==> src/rtl/psum_pkg.sv <==
// -----------------------------------------------------------------------------
// psum_pkg
// Shared constants for the partial-sum output path: default column count and
// widths used by both the output buffer and the downstream merger, the signed
// saturation limits for the default partial-sum width, and the accumulator
// state encoding.
// -----------------------------------------------------------------------------
package psum_pkg;

  localparam int PSUM_NUM_COLS    = 32;
  localparam int PSUM_MAC_WIDTH   = 16;
  localparam int PSUM_ODATA_WIDTH = 20;

  // Signed clamp limits of a PSUM_ODATA_WIDTH-bit partial sum
  localparam logic signed [PSUM_ODATA_WIDTH-1:0] PSUM_SAT_MAX =
    {1'b0, {(PSUM_ODATA_WIDTH-1){1'b1}}};
  localparam logic signed [PSUM_ODATA_WIDTH-1:0] PSUM_SAT_MIN =
    {1'b1, {(PSUM_ODATA_WIDTH-1){1'b0}}};

  // FIRST: next accepted beat loads the accumulator; ACCUM: next beat adds
  typedef enum logic {
    ACC_FIRST = 1'b0,
    ACC_ACCUM = 1'b1
  } acc_state_t;

endpackage

==> src/rtl/psum_fifo.sv <==
// -----------------------------------------------------------------------------
// psum_fifo
// Small circular FIFO holding finished partial-sum vectors. DEPTH need not be
// a power of two; pointers wrap explicitly from DEPTH-1 to 0. The head output
// is forced to zero while the FIFO is empty.
//
// Ports
//   i_clk        clock, rising edge
//   i_rst_n      synchronous active-low reset (pointers and count)
//   i_clear      synchronous flush (pointers and count)
//   i_push       write i_push_data at the write pointer
//   i_push_data  vector to store
//   i_pop        advance the read pointer
//   o_head       entry at the read pointer, zero when empty
//   o_count      number of occupied entries
// -----------------------------------------------------------------------------
module psum_fifo #(
  parameter int WIDTH = 640,
  parameter int DEPTH = 2
) (
  input  logic                       i_clk,
  input  logic                       i_rst_n,
  input  logic                       i_clear,
  input  logic                       i_push,
  input  logic [WIDTH-1:0]           i_push_data,
  input  logic                       i_pop,
  output logic [WIDTH-1:0]           o_head,
  output logic [$clog2(DEPTH+1)-1:0] o_count
);

  localparam int PTR_W = (DEPTH > 1) ? $clog2(DEPTH) : 1;
  localparam int CNT_W = $clog2(DEPTH+1);

  logic [WIDTH-1:0] r_mem [DEPTH];
  logic [PTR_W-1:0] r_wr_ptr;
  logic [PTR_W-1:0] r_rd_ptr;
  logic [CNT_W-1:0] r_count;

  function automatic logic [PTR_W-1:0] ptr_inc(input logic [PTR_W-1:0] p);
    return (p == PTR_W'(DEPTH-1)) ? '0 : p + 1'b1;
  endfunction

  // Storage carries no reset; validity is tracked by r_count alone
  always_ff @(posedge i_clk) begin
    if (i_push) begin
      r_mem[r_wr_ptr] <= i_push_data;
    end
  end

  always_ff @(posedge i_clk) begin
    if (!i_rst_n || i_clear) begin
      r_wr_ptr <= '0;
      r_rd_ptr <= '0;
      r_count  <= '0;
    end else begin
      if (i_push) r_wr_ptr <= ptr_inc(r_wr_ptr);
      if (i_pop)  r_rd_ptr <= ptr_inc(r_rd_ptr);
      case ({i_push, i_pop})
        2'b10:   r_count <= r_count + 1'b1;
        2'b01:   r_count <= r_count - 1'b1;
        default: r_count <= r_count;
      endcase
    end
  end

  assign o_head  = (r_count == '0) ? '0 : r_mem[r_rd_ptr];
  assign o_count = r_count;

endmodule

==> src/rtl/psum_out_buffer.sv <==
// -----------------------------------------------------------------------------
// psum_out_buffer
// Accumulates groups of per-column MAC results into saturated partial sums and
// queues each finished group for a merger that acknowledges through a
// registered ack. The offer is dropped combinationally in any ack cycle so the
// merger never captures the same entry twice.
//
// Ports
//   clk, rst_n        clock; synchronous active-low reset
//   clear             synchronous flush of accumulator, FIFO and handshake
//   mac_valid/ready   MAC beat handshake; mac_last closes a group
//   mac_data          NUM_COLS signed MAC_WIDTH columns
//   psum_buff_out     FIFO head, NUM_COLS signed ODATA_WIDTH columns
//   psum_data_ready   head offered to the merger
//   psum_ack          merger acknowledge (one cycle after the offer)
//   fifo_count        occupied FIFO entries
//   sat_flag          sticky: some column saturated
//   ack_err           sticky: ack arrived without a preceding offer
// -----------------------------------------------------------------------------
module psum_out_buffer
  import psum_pkg::*;
#(
  parameter int NUM_COLS    = PSUM_NUM_COLS,
  parameter int MAC_WIDTH   = PSUM_MAC_WIDTH,
  parameter int ODATA_WIDTH = PSUM_ODATA_WIDTH,
  parameter int DEPTH       = 2
) (
  input  logic                            clk,
  input  logic                            rst_n,
  input  logic                            clear,
  input  logic                            mac_valid,
  input  logic                            mac_last,
  input  logic [NUM_COLS*MAC_WIDTH-1:0]   mac_data,
  output logic                            mac_ready,
  output logic [NUM_COLS*ODATA_WIDTH-1:0] psum_buff_out,
  output logic                            psum_data_ready,
  input  logic                            psum_ack,
  output logic [$clog2(DEPTH+1)-1:0]      fifo_count,
  output logic                            sat_flag,
  output logic                            ack_err
);

  localparam int CNT_W = $clog2(DEPTH+1);
  localparam int VEC_W = NUM_COLS*ODATA_WIDTH;

  localparam logic signed [ODATA_WIDTH-1:0] SAT_MAX = {1'b0, {(ODATA_WIDTH-1){1'b1}}};
  localparam logic signed [ODATA_WIDTH-1:0] SAT_MIN = {1'b1, {(ODATA_WIDTH-1){1'b0}}};

  // Returns {saturated, clamped sum}; overflow shows as the two top bits of
  // the one-bit-wider sum disagreeing.
  function automatic logic [ODATA_WIDTH:0] sat_add(
    input logic signed [ODATA_WIDTH-1:0] a,
    input logic signed [ODATA_WIDTH-1:0] b
  );
    logic signed [ODATA_WIDTH:0] s;
    s = (ODATA_WIDTH+1)'(a) + (ODATA_WIDTH+1)'(b);
    if (s[ODATA_WIDTH] == s[ODATA_WIDTH-1]) begin
      return {1'b0, s[ODATA_WIDTH-1:0]};
    end else if (s[ODATA_WIDTH]) begin
      return {1'b1, SAT_MIN};
    end else begin
      return {1'b1, SAT_MAX};
    end
  endfunction

  acc_state_t          r_state;
  acc_state_t          w_state_nxt;
  logic                w_first;
  logic [VEC_W-1:0]    r_acc;
  logic [VEC_W-1:0]    w_sum;
  logic [NUM_COLS-1:0] w_sat_col;
  logic                r_offered;
  logic                r_sat;
  logic                r_ack_err;
  logic                w_accept;
  logic                w_push;
  logic                w_pop;
  logic [CNT_W-1:0]    w_count;
  logic [VEC_W-1:0]    w_head;

  // Handshake: ready is based on the registered count only, so a pop in the
  // same cycle never opens the input.
  assign mac_ready       = (w_count < CNT_W'(DEPTH)) && !clear;
  assign w_accept        = mac_valid && mac_ready;
  assign w_push          = w_accept && mac_last;
  assign psum_data_ready = (w_count != '0) && !psum_ack && !clear;
  assign w_pop           = psum_ack && r_offered && (w_count != '0) && !clear;

  // Accumulator FSM: state register
  always_ff @(posedge clk) begin
    if (!rst_n) begin
      r_state <= ACC_FIRST;
    end else begin
      r_state <= w_state_nxt;
    end
  end

  // Accumulator FSM: next state
  always_comb begin
    w_state_nxt = r_state;
    if (clear) begin
      w_state_nxt = ACC_FIRST;
    end else if (w_accept) begin
      w_state_nxt = mac_last ? ACC_FIRST : ACC_ACCUM;
    end
  end

  // Accumulator FSM: outputs
  always_comb begin
    w_first = (r_state == ACC_FIRST);
  end

  // Per-column load or saturating add
  for (genvar c = 0; c < NUM_COLS; c++) begin : g_col
    logic signed [MAC_WIDTH-1:0]   w_mac;
    logic signed [ODATA_WIDTH-1:0] w_ext;
    logic signed [ODATA_WIDTH-1:0] w_acc;
    logic        [ODATA_WIDTH:0]   w_res;

    assign w_mac = mac_data[c*MAC_WIDTH +: MAC_WIDTH];
    assign w_ext = ODATA_WIDTH'(w_mac);
    assign w_acc = r_acc[c*ODATA_WIDTH +: ODATA_WIDTH];
    assign w_res = sat_add(w_acc, w_ext);

    assign w_sum[c*ODATA_WIDTH +: ODATA_WIDTH] = w_first ? w_ext : w_res[ODATA_WIDTH-1:0];
    assign w_sat_col[c] = !w_first && w_res[ODATA_WIDTH];
  end

  // Running sum; the pushed value comes straight from w_sum, so r_acc only
  // matters while the group is open.
  always_ff @(posedge clk) begin
    if (!rst_n) begin
      r_acc <= '0;
    end else if (w_accept) begin
      r_acc <= w_sum;
    end
  end

  // Offer tracking and sticky status; clear leaves the sticky flags alone.
  always_ff @(posedge clk) begin
    if (!rst_n) begin
      r_offered <= 1'b0;
      r_sat     <= 1'b0;
      r_ack_err <= 1'b0;
    end else begin
      r_offered <= psum_data_ready;
      if (w_accept && (|w_sat_col)) r_sat     <= 1'b1;
      if (psum_ack && !r_offered)   r_ack_err <= 1'b1;
    end
  end

  psum_fifo #(
    .WIDTH (VEC_W),
    .DEPTH (DEPTH)
  ) u_fifo (
    .i_clk       (clk),
    .i_rst_n     (rst_n),
    .i_clear     (clear),
    .i_push      (w_push),
    .i_push_data (w_sum),
    .i_pop       (w_pop),
    .o_head      (w_head),
    .o_count     (w_count)
  );

  assign psum_buff_out = w_head;
  assign fifo_count    = w_count;
  assign sat_flag      = r_sat;
  assign ack_err       = r_ack_err;

endmodule

==> config.mk <==
export PLATFORM = ihp-sg13g2
export DESIGN_NAME = psum_out_buffer
export DESIGN_NICKNAME = d
export VERILOG_FILES = /design/src/rtl/psum_pkg.sv /design/src/rtl/psum_fifo.sv /design/src/rtl/psum_out_buffer.sv
export SDC_FILE = /design/constraint.sdc
export NUM_CORES = 2
export LEC_CHECK = 0
export ABC_CLOCK_PERIOD_IN_PS = 6800
export BUFFER_PORTS_ARGS = -buffer_cell sg13g2_buf_2
export CORE_MARGIN = 20
export CORE_UTILIZATION = 40
export CTS_BUF_LIST = sg13g2_buf_4 sg13g2_buf_8
export CTS_CLUSTER_SIZE = 5
export DETAILED_ROUTE_END_ITERATION = 7
export PLACE_DENSITY_LB_ADDON = 0.25
export SYNTH_ARGS = -nofsm -noshare
export SYNTH_HDL_FRONTEND = slang
export SYNTH_SLANG_ARGS = --single-unit
==> constraint.sdc <==
create_clock -name clk -period 6.8 [get_ports clk]
set_input_delay 1.02 -clock clk [delete_from_list [all_inputs] [get_ports clk]]
set_output_delay 1.02 -clock clk [all_outputs]
set_load 0.02 [all_outputs]
==> ihp-sg13g2_excerpts/config.mk <==
# Some lines of ihp-sg13g2/config.mk
# A value set with ?= is a default, which the design's own settings replace.
export DONT_USE_CELLS += \
sg13g2_lgcp_1 \
sg13g2_sighold \
sg13g2_slgcp_1 \
sg13g2_dfrbp_2
export MIN_ROUTING_LAYER    ?= Metal2
export MAX_ROUTING_LAYER    ?= Metal5
==> ihp-sg13g2_excerpts/tech.lef <==
# Some lines of ihp-sg13g2/lef/sg13g2_tech.lef
LAYER Metal1
  TYPE ROUTING ;
  DIRECTION HORIZONTAL ;
  PITCH 0.42 ;
  WIDTH 0.16 ;
END Metal1
LAYER Metal2
  TYPE ROUTING ;
  DIRECTION VERTICAL ;
  PITCH 0.48 ;
  WIDTH 0.20 ;
END Metal2
LAYER Metal3
  TYPE ROUTING ;
  DIRECTION HORIZONTAL ;
  PITCH 0.42 ;
  WIDTH 0.20 ;
END Metal3
LAYER Metal4
  TYPE ROUTING ;
  DIRECTION VERTICAL ;
  PITCH 0.48 ;
  WIDTH 0.20 ;
END Metal4
LAYER Metal5
  TYPE ROUTING ;
  DIRECTION HORIZONTAL ;
  PITCH 0.42 ;
  WIDTH 0.20 ;
END Metal5
# Some lines of ihp-sg13g2/lef/sg13g2_stdcell.lef
SITE CoreSite
  CLASS CORE ;
  SIZE 0.48 BY 3.78 ;
END CoreSite
==> ihp-sg13g2_excerpts/setRC.tcl <==
# Some lines of ihp-sg13g2/setRC.tcl
# kohm/um and pF/um, for estimates until the routed wires are extracted.
set_layer_rc -layer Metal2 -resistance 2.53519E-03 -capacitance 1.69121E-04
set_layer_rc -layer Metal3 -resistance 1.54329E-03 -capacitance 1.82832E-04
set_layer_rc -layer Metal4 -resistance 6.31424E-04 -capacitance 1.66454E-04
set_layer_rc -layer Metal5 -resistance 6.84051E-04 -capacitance 8.57431E-05
set_wire_rc -signal -resistance 2.07259E-03 -capacitance 1.73072E-04
set_wire_rc -clock -resistance 2.48603E-03 -capacitance 1.44812E-04
==> ihp-sg13g2_excerpts/cells.lib <==
/* Parts of the Liberty data used for synthesis and timing (excerpt, values as in the source).
   Cells: for some kinds of gate, the type with the most instances after synthesis. It also covers
   part of the worst setup path after synthesis. Delay tables are given for some arcs of that path,
   cut to the rows and columns near its slews and loads. Of an arc's conditions, only those that set
   its delay on the path are kept. Further tables are examples, with their first few index points
   only. Everything else is left out. */
/* ihp-sg13g2/lib/sg13g2_stdcell_typ_1p20V_25C.lib */
library (sg13g2_stdcell_typ_1p20V_25C) {
  delay_model : table_lookup;
  capacitive_load_unit (1,pf);
  leakage_power_unit : "1pW";
  time_unit : "1ns";
  voltage_unit : "1V";
  nom_temperature : 25;
  nom_voltage : 1.2;
  operating_conditions (sg13g2_stdcell_typ_1p20V_25C) {
    process : 1;
    temperature : 25;
    voltage : 1.2;
  }
  lu_table_template (TIMING_DELAY_7x7ds1) {
    variable_1 : input_net_transition;
    variable_2 : total_output_net_capacitance;
  }
  power_lut_template (passive_POWER_7x1ds1) {
    variable_1 : input_transition_time;
  }
  cell (sg13g2_a21o_1) {
    area : 12.7008;
    pin (X) {
      direction : "output";
      function : "((A1*A2)+B1)";
      timing () {
        related_pin : "A2";
        timing_sense : positive_unate;
        timing_type : combinational;
        when : "!B1";
        cell_fall (TIMING_DELAY_7x7ds1) {
          index_1 ("0.0186, 0.0966");
          index_2 ("0.001, 0.0234, 0.039");
          values ( \
            "0.100553, 0.165033, 0.201213", \
            "0.131804, 0.196942, 0.23306" \
          );
        }
      }
    }
    pin (A1) {
      direction : "input";
      capacitance : 0.00271758;
    }
    pin (A2) {
      direction : "input";
      capacitance : 0.00280734;
    }
    pin (B1) {
      direction : "input";
      capacitance : 0.00263163;
    }
  }
  cell (sg13g2_a21oi_1) {
    area : 9.072;
    cell_leakage_power : 114.477;
    pin (Y) {
      direction : "output";
      function : "!((A1*A2)+B1)";
    }
    pin (A1) {
      direction : "input";
      capacitance : 0.00301392;
    }
    pin (A2) {
      direction : "input";
      capacitance : 0.00304949;
    }
    pin (B1) {
      direction : "input";
      capacitance : 0.00287829;
    }
  }
  cell (sg13g2_and2_2) {
    area : 10.8864;
    pin (X) {
      direction : "output";
      function : "(A*B)";
      timing () {
        related_pin : "B";
        timing_sense : positive_unate;
        timing_type : combinational;
        cell_fall (TIMING_DELAY_7x7ds1) {
          index_1 ("0.0186, 0.0966, 0.174");
          index_2 ("0.001, 0.0468");
          values ( \
            "0.074497, 0.139171", \
            "0.114146, 0.179688", \
            "0.142229, 0.209803" \
          );
        }
      }
    }
    pin (A) {
      direction : "input";
      capacitance : 0.00253864;
    }
    pin (B) {
      direction : "input";
      capacitance : 0.00255322;
    }
  }
  cell (sg13g2_buf_1) {
    area : 7.2576;
    cell_leakage_power : 110.317;
    pin (X) {
      direction : "output";
      function : "A";
    }
    pin (A) {
      direction : "input";
      capacitance : 0.00226339;
    }
  }
  cell (sg13g2_buf_2) {
    area : 9.072;
    pin (X) {
      direction : "output";
      function : "A";
      timing () {
        related_pin : "A";
        timing_sense : positive_unate;
        timing_type : combinational;
        cell_rise (TIMING_DELAY_7x7ds1) {
          index_1 ("0.0186, 0.0966, 0.174");
          index_2 ("0.001, 0.0468");
          values ( \
            "0.0560683, 0.126202", \
            "0.0935084, 0.164723", \
            "0.117733, 0.190429" \
          );
        }
      }
    }
    pin (A) {
      direction : "input";
      capacitance : 0.00261926;
    }
  }
  cell (sg13g2_dfrbpq_1) {
    area : 48.9888;
    cell_leakage_power : 510.516;
    pin (Q) {
      direction : "output";
      function : "IQ";
    }
    pin (CLK) {
      direction : "input";
      capacitance : 0.00276968;
      internal_power () {
        rise_power (passive_POWER_7x1ds1) {
          index_1 ("0.0186, 0.0966");
          values ( \
            "0.0110468, 0.0106605" \
          );
        }
      }
    }
    pin (D) {
      direction : "input";
      capacitance : 0.00141962;
    }
    pin (RESET_B) {
      direction : "input";
      capacitance : 0.00508666;
    }
    ff (IQ,IQN) {
      clear : "RESET_B'";
      clocked_on : "CLK";
      next_state : "D";
    }
  }
  cell (sg13g2_nand2_1) {
    area : 7.2576;
    cell_leakage_power : 81.2456;
    pin (Y) {
      direction : "output";
      function : "!(A*B)";
    }
    pin (A) {
      direction : "input";
      capacitance : 0.00288593;
    }
    pin (B) {
      direction : "input";
      capacitance : 0.00297812;
    }
  }
  cell (sg13g2_o21ai_1) {
    area : 9.072;
    cell_leakage_power : 126.64;
    pin (Y) {
      direction : "output";
      function : "!((A1+A2)*B1)";
    }
    pin (A1) {
      direction : "input";
      capacitance : 0.00337155;
    }
    pin (A2) {
      direction : "input";
      capacitance : 0.0033406;
    }
    pin (B1) {
      direction : "input";
      capacitance : 0.00320963;
    }
  }
  cell (sg13g2_or4_1) {
    area : 14.5152;
    pin (X) {
      direction : "output";
      function : "(A+B+C+D)";
      timing () {
        related_pin : "B";
        timing_sense : positive_unate;
        timing_type : combinational;
        cell_fall (TIMING_DELAY_7x7ds1) {
          index_1 ("0.0186, 0.0966");
          index_2 ("0.001, 0.0234");
          values ( \
            "0.181325, 0.268258", \
            "0.207851, 0.294941" \
          );
        }
      }
    }
    pin (A) {
      direction : "input";
      capacitance : 0.00258785;
    }
    pin (B) {
      direction : "input";
      capacitance : 0.00249715;
    }
    pin (C) {
      direction : "input";
      capacitance : 0.00246439;
    }
    pin (D) {
      direction : "input";
      capacitance : 0.00238229;
    }
  }
}
Word level (Yosys, flattened, before mapping). Memory sizes are Yosys's and may differ from the RTL's. A register that Yosys moved wholly into a read port is not among the register bits. Cells that the tools add are included.

Bitwise operators: 1. Multiplexer cells: 105. Reduce and logical (&&, ||, !) cells: 52. Eq/ne operators: 34. Order comparisons: 1. $add $sub $neg: 36.

Operator list (count): 2-to-1 mux 20 bit (64); adder 20 x 16 -> 21 bit (32); 2-to-1 mux 21 bit (32); 2-to-1 mux 640 bit (1); logical AND 1 bit (42); equality test 1 bit (32); OR reduction 32 bit (1); 2-to-1 mux 1 bit (7); logical NOT 1 bit (4); case mux 2 bit (2 select lines) (1); nonzero test 2 bit (2); adder 1 bit (second input constant) (2); adder 2 x 1 -> 2 bit (second input constant) (1); equality test 2 x 1 -> 1 bit (second input constant) (1); equality test 2 bit (second input constant) (1); logical NOT 2 bit (1); < comparator 2 bit (second input constant) (1); OR reduction 2 bit (1); subtractor 2 x 1 -> 2 bit (second input constant) (1); logical OR 1 bit (1); inverter 1 bit (1).

Flip-flop bits (word level): 648. Logic and storage cells: 238. Memory bits (writable): 1280. Bits of input ports: 518. Memories kept: 1.

Memories: u_fifo.r_mem (words 2, bits a word 640, rd ports 1, clocked after memory_dff 1, wr ports 1, RTL line psum_fifo.sv:34) `logic [WIDTH-1:0] r_mem [DEPTH];`.

Logic depth before layout (Yosys ltp).
Depth in word-level cells: 6. Mapped depth: 23. Gate-level depth less buffers: 13.

Cells and area by module. Synthesis repeated with hierarchy kept, for this count alone.

Cell total of the unflattened synthesis: 17059. Area total of the unflattened synthesis: 248781.9 um2.

Modules (own cells, without submodules): psum_out_buffer (times used 1, sequential area each 31548.8 um2, cells an instance 12174, area an instance 136165.7 um2); psum_fifo (times used 1, sequential area each 62950.6 um2, cells an instance 4885, area an instance 112616.1 um2).

Worst setup path before layout. Ideal clock, no wire load.

Path kind: input port to flip-flop. Start: in mac_data[464]. End: mem u_fifo.r_mem[0][592]. Path slack: 3.455 ns. Cell stages on the path: 22. Buffers on the path: 10. Arrival: 3.221 ns. Path through: buf_8 and2_2 buf_8 a221oi_1 buf_2 o21ai_1 buf_4 a221oi_1 buf_2 nor3_2 or4_1 buf_8 a21o_2 a21o_1 buf_4 a21o_1 buf_8 buf_4 a21o_1 a221oi_1 buf_4 o21ai_1.

Longest elaborated chain between the ends: 4.

RTL lines: start, declared (RTL line psum_out_buffer.sv:33) `input logic [NUM_COLS*MAC_WIDTH-1:0] mac_data,`; adder 20 x 16 -> 21 bit * (RTL line psum_out_buffer.sv:56) `s = (ODATA_WIDTH+1)'(a) + (ODATA_WIDTH+1)'(b);`; 2-to-1 mux 20 bit / equality test 1 bit (equally long branches) (RTL line psum_out_buffer.sv:59, psum_out_buffer.sv:57); 2-to-1 mux 21 bit * (RTL line psum_out_buffer.sv:57) `if (s[ODATA_WIDTH] == s[ODATA_WIDTH-1]) begin`; 2-to-1 mux 20 bit * (RTL line psum_out_buffer.sv:125) `assign w_sum[c*ODATA_WIDTH +: ODATA_WIDTH] = w_first ? w_ext : w_res[ODATA_WIDTH-1:0];`; end, declared (RTL line psum_fifo.sv:34).

Every way passes the cells marked *; elsewhere a longest branch is shown, timed or not.

Cells and area after synthesis, for the excerpt's cell types.
Instances and area: nand2_1 (count 2671, area 19385.0 um2); o21ai_1 (count 2531, area 22961.2 um2); buf_1 (count 2210, area 16039.3 um2); dfrbpq_1 (count 1929, area 94499.4 um2); a21oi_1 (count 1381, area 12528.4 um2); buf_2 (count 496, area 4499.7 um2); a21o_1 (count 323, area 4102.4 um2); or4_1 (count 44, area 638.7 um2); and2_2 (count 2, area 21.8 um2); types not in the excerpt (33) (count 6546, area 68047.8 um2); all cells (count 18133, area 242723.7 um2).

Slew, load and delay along the worst setup path after synthesis. Ideal clock, no wire load.

Path kind: input port to flip-flop. Arrival at the input port: 1.0200 ns.

Arc by arc: buf_8 (arc A to X, edge in and out fall to fall, input transition 0.0000 ns, fanout 6, load capacitance 0.0167 pF, cell delay 0.0597 ns); and2_2 (arc B to X, edge in and out fall to fall, input transition 0.0213 ns, fanout 1, load capacitance 0.0084 pF, cell delay 0.0863 ns); buf_8 (arc A to X, edge in and out fall to fall, input transition 0.0292 ns, fanout 3, load capacitance 0.0110 pF, cell delay 0.0716 ns); a221oi_1 (arc B2 to Y, edge in and out fall to rise, input transition 0.0202 ns, fanout 1, load capacitance 0.0027 pF, cell delay 0.1227 ns); buf_2 (arc A to X, edge in and out rise to rise, input transition 0.1032 ns, fanout 3, load capacitance 0.0099 pF, cell delay 0.1095 ns); o21ai_1 (arc A1 to Y, edge in and out rise to fall, input transition 0.0357 ns, fanout 1, load capacitance 0.0036 pF, cell delay 0.0632 ns); buf_4 (arc A to X, edge in and out fall to fall, input transition 0.0428 ns, fanout 3, load capacitance 0.0088 pF, cell delay 0.0795 ns); a221oi_1 (arc B2 to Y, edge in and out fall to rise, input transition 0.0229 ns, fanout 1, load capacitance 0.0027 pF, cell delay 0.1238 ns); buf_2 (arc A to X, edge in and out rise to rise, input transition 0.1033 ns, fanout 3, load capacitance 0.0138 pF, cell delay 0.1156 ns); nor3_2 (arc A to Y, edge in and out rise to fall, input transition 0.0430 ns, fanout 2, load capacitance 0.0055 pF, cell delay 0.0416 ns); or4_1 (arc B to X, edge in and out fall to fall, input transition 0.0347 ns, fanout 1, load capacitance 0.0084 pF, cell delay 0.2156 ns); buf_8 (arc A to X, edge in and out fall to fall, input transition 0.0594 ns, fanout 4, load capacitance 0.0136 pF, cell delay 0.0869 ns); a21o_2 (arc B1 to X, edge in and out fall to fall, input transition 0.0222 ns, fanout 2, load capacitance 0.0086 pF, cell delay 0.1301 ns); a21o_1 (arc A1 to X, edge in and out fall to fall, input transition 0.0392 ns, fanout 1, load capacitance 0.0036 pF, cell delay 0.1072 ns); buf_4 (arc A to X, edge in and out fall to fall, input transition 0.0295 ns, fanout 5, load capacitance 0.0173 pF, cell delay 0.0790 ns); a21o_1 (arc A2 to X, edge in and out fall to fall, input transition 0.0286 ns, fanout 1, load capacitance 0.0084 pF, cell delay 0.1260 ns); buf_8 (arc A to X, edge in and out fall to fall, input transition 0.0443 ns, fanout 7, load capacitance 0.0238 pF, cell delay 0.0834 ns); buf_4 (arc A to X, edge in and out fall to fall, input transition 0.0254 ns, fanout 10, load capacitance 0.0293 pF, cell delay 0.0853 ns); a21o_1 (arc A1 to X, edge in and out fall to fall, input transition 0.0372 ns, fanout 1, load capacitance 0.0029 pF, cell delay 0.1046 ns); a221oi_1 (arc B1 to Y, edge in and out fall to rise, input transition 0.0283 ns, fanout 1, load capacitance 0.0039 pF, cell delay 0.1244 ns); buf_4 (arc A to X, edge in and out rise to rise, input transition 0.1185 ns, fanout 3, load capacitance 0.0131 pF, cell delay 0.1310 ns); o21ai_1 (arc A1 to Y, edge in and out rise to fall, input transition 0.0349 ns, fanout 1, load capacitance 0.0014 pF, cell delay 0.0538 ns).

Arrival: 3.2210 ns. Required time: 6.6762 ns. Path slack: 3.4551 ns.

==> results.yml <==
worst_setup_path:
  path_class: "reg2out"
  cp_max_fo: 9
  end_kind: "output pin"
  crit_arrival_ns: 3.40
  start_kind: "register"
  cp.required_ns: 5.78
floorplanning:
  initial_core_util: 0.402
  die_h_um: 819
  placementRows: 205
  ios: 1164
  die-area_um2: 671000
  fp.dieW_um: 819
  core_um2: 603000
  taps: 0
sta:
  rsz0062_at_grt: "false"
  fmax_ghz: 0.226
  drv_fanout: 8
  hold_viol_final: 0
  maxSlewViolCount: 0
  fin_crit_ns: 4.42
  maxSlewHeadroom: 0.604
  worst_pin_slew_ns: 0.993
  setup_tns_ns: 0
  fin_crit_sh: 0.650
  setup_violations: 0
  skew_ns: 0.0263
global_routing:
  grt_pass1_wl_um: 903000
  antenna_found_initial: 45
  grt_pass1_vias: 119000
  grt_max_degree: 17
  overflow: 0
  grt_usage: 0.114
clock_network:
  cts.sinks: 1929
  cts_buffers: 456
  cts_hold_buf: 0
  path_clk_slew_ns: 0.03
  cts_tree: "built"
  cts_setup_buffers: 0
  insertion_delay_ns: 0.60
  clock_path_buffers: 4
  cts_resized: 0
  cts_max_level: 6
  cts-root-buf: "buf_8"
placed_design:
  dp_hpwl_um: 510000
  io_buffers: 1163
  gp_congestion: 0.549
synth:
  ys_types: 42
  ys_seq_area_frac: 0.389
  syn_inst: 18100
  ys_ff_latch: 1929
  synth_area_um2: 243000
  yosysWarningCount: 1
  synth.avg_cell_area_um2: 13.4
finish:
  nNetsFinal: 20800
  final_core_util: 0.439
  seq_area_um2: 94500
  syn2layout_area_growth_pct: 9.21
  multi_input_area_um2: 121000
  layout-drive-gt1-share: 0.0904
  fillers: 37800
power:
  ir_drop_uv: 13100
  p_leak_nw: 22200
  powerDensity_nw_per_um2: 112
detailed_routing:
  vias: 124000
  drt-total-wl_um: 627000
  dr.pass1.iters: 7
  vias_per_cell: 6.09
  route.detailed.drc: 0
  postRouteAntennaNets: 0
  first_iter_violations: 7136
  detail_route.wl_per_cell_um: 30.9
worst_hold_path:
  hold_path_class: "reg2reg"
outcome:
  outcome: "complete, but fails checks"
  violations: "fanout limit"
job:
  maxCapViolations: 0
[metrics by stage]
step           setup slack (ns)  power (W)  area [um^2]  cells  hold WS, ns
5_1_grt                    1.75     0.0307       265000  20300        0.290
2_1_floorplan              3.46     0.0200       257000  20100        0.263
3_3_place_gp               1.82     0.0206       253000  19800        0.271
6_report                   2.38     0.0297       265000  20300        0.279
4_1_cts                    2.07     0.0297       265000  20300        0.283
3_5_place_dp               1.86     0.0207       253000  19800        0.275
[synthesized netlist by cell type]
cell type | count | area share
nand2b_1 | 981 | 0.037
buf_8 | 75 | 0.0073
and3_1 | 53 | 0.0028
or2_1 | 266 | 0.0099
and4_1 | 31 | 0.0019
and2_2 | 2 | 0.000090
nor2b_1 | 84 | 0.0031
nor4_2 | 28 | 0.0025
a21oi_1 | 1381 | 0.052
inv_1 | 413 | 0.0093
or4_2 | 1 | 0.000067
dfrbpq_1 | 1929 | 0.39
mux2_1 | 377 | 0.028
buf_4 | 191 | 0.011
o21ai_1 | 2531 | 0.095
nor4_1 | 98 | 0.0044
a21oi_2 | 21 | 0.0013
nor2_1 | 1299 | 0.039
and3_2 | 20 | 0.0010
nand3b_1 | 43 | 0.0023
or4_1 | 44 | 0.0026
nor3_1 | 441 | 0.016
nor2_2 | 17 | 0.00076
and2_1 | 407 | 0.015
nand4_1 | 117 | 0.0052
inv_2 | 4 | 0.00012
buf_1 | 2210 | 0.066
nand2_1 | 2671 | 0.080
buf_2 | 496 | 0.019
or3_1 | 60 | 0.0031
nand3_1 | 244 | 0.0091
nand2_2 | 14 | 0.00063
a22oi_1 | 514 | 0.023
xnor2_1 | 343 | 0.021
nand2b_2 | 1 | 0.000060
buf_16 | 7 | 0.0013
a21o_1 | 323 | 0.017
a21o_2 | 1 | 0.000060
a221oi_1 | 175 | 0.010
nor3_2 | 32 | 0.0022
tiehi | 1 | 0.000030
xor2_1 | 187 | 0.011
[flip-flops by register name, indices dropped and copies added, names as in the netlist, named ones only]
signal           count
u_fifo.o_count       2
r_acc              640
sat_flag             1
u_fifo.r_mem      1280
u_fifo.r_rd_ptr      1
r_state              1
ack_err              1
u_fifo.r_wr_ptr      1
r_offered            1
[final cells by class]
type | count | share of cell area
antenna | 28 | 0.000575
multi-input combinational | 12800 | 0.455
inverter | 417 | 0.00859
clock buffer | 502 | 0.0447
sequential | 1929 | 0.356
timing repair buffer | 2693 | 0.0820
clock inverter | 3 | 0.0000616
tie | 1929 | 0.0528
[kinds of logic after synthesis]
| kind of cell | count (synthesis) | share of synthesized area |
|---|---|---|
| AOI/OAI and AO/OA | 4946 | 0.198 |
| buffers and inverters | 3396 | 0.114 |
| and+or+nand+nor | 6954 | 0.239 |
| muxes | 377 | 0.0282 |
| DFF | 1929 | 0.389 |
| other | 1 | 0.0000299 |
| xor gates and xnor gates | 530 | 0.0317 |
[routing by layer]
| layer | routed length, um | track usage |
|---|---|---|
| Metal2 | 315000 | 0.270 |
| Metal3 | 287000 | 0.193 |
| Metal4 | 23900 | 0.00152 |
| Metal5 | 613 | 0.000165 |
[path summary, 6_finish.rpt]
check | startpoint | depth (start not counted) | endpoint | slack, ns
worst max register to register | r_acc[440] | 13 | sat_flag | 3.09
worst min-delay path | u_fifo.r_mem[1][399] | 2 | u_fifo.r_mem[1][399] | 0.28
worst max-delay path | register | 11 | psum_buff_out[537] | 2.38
worst min register to register | u_fifo.r_mem[1][399] | 2 | u_fifo.r_mem[1][399] | 0.28
[cells in the final DEF, fill, tap and decap left out, drive strengths merged, types with 244 or more instances in the layout]
master / count
buf: 3195
nand2: 2685
o21ai: 2531
dfrbpq: 1929
tiehi: 1929
a21oi: 1402
nor2: 1316
nand2b: 982
a22oi: 514
nor3: 473
inv: 420
and2: 409
mux2: 377
xnor2: 343
a21o: 324
or2: 266
nand3: 244
[critical path, cell delays in order (launching register included)]
cell and delay, ns:
dfrbpq_1 0.68, buf_1 0.33, buf_1 0.23, buf_1 0.24
buf_1 0.20, buf_1 0.20, buf_1 0.20, buf_1 0.20
buf_1 0.19, nand2_1 0.08, a21oi_1 0.10, buf_2 0.15
[power by group]
group | internal (W) | switching (W)
sequential | 0.0170 | 0.000519
clock | 0.00539 | 0.00363
combinational | 0.00123 | 0.00191
total | 0.0236 | 0.00607
Power figures use the tool's default switching activity.
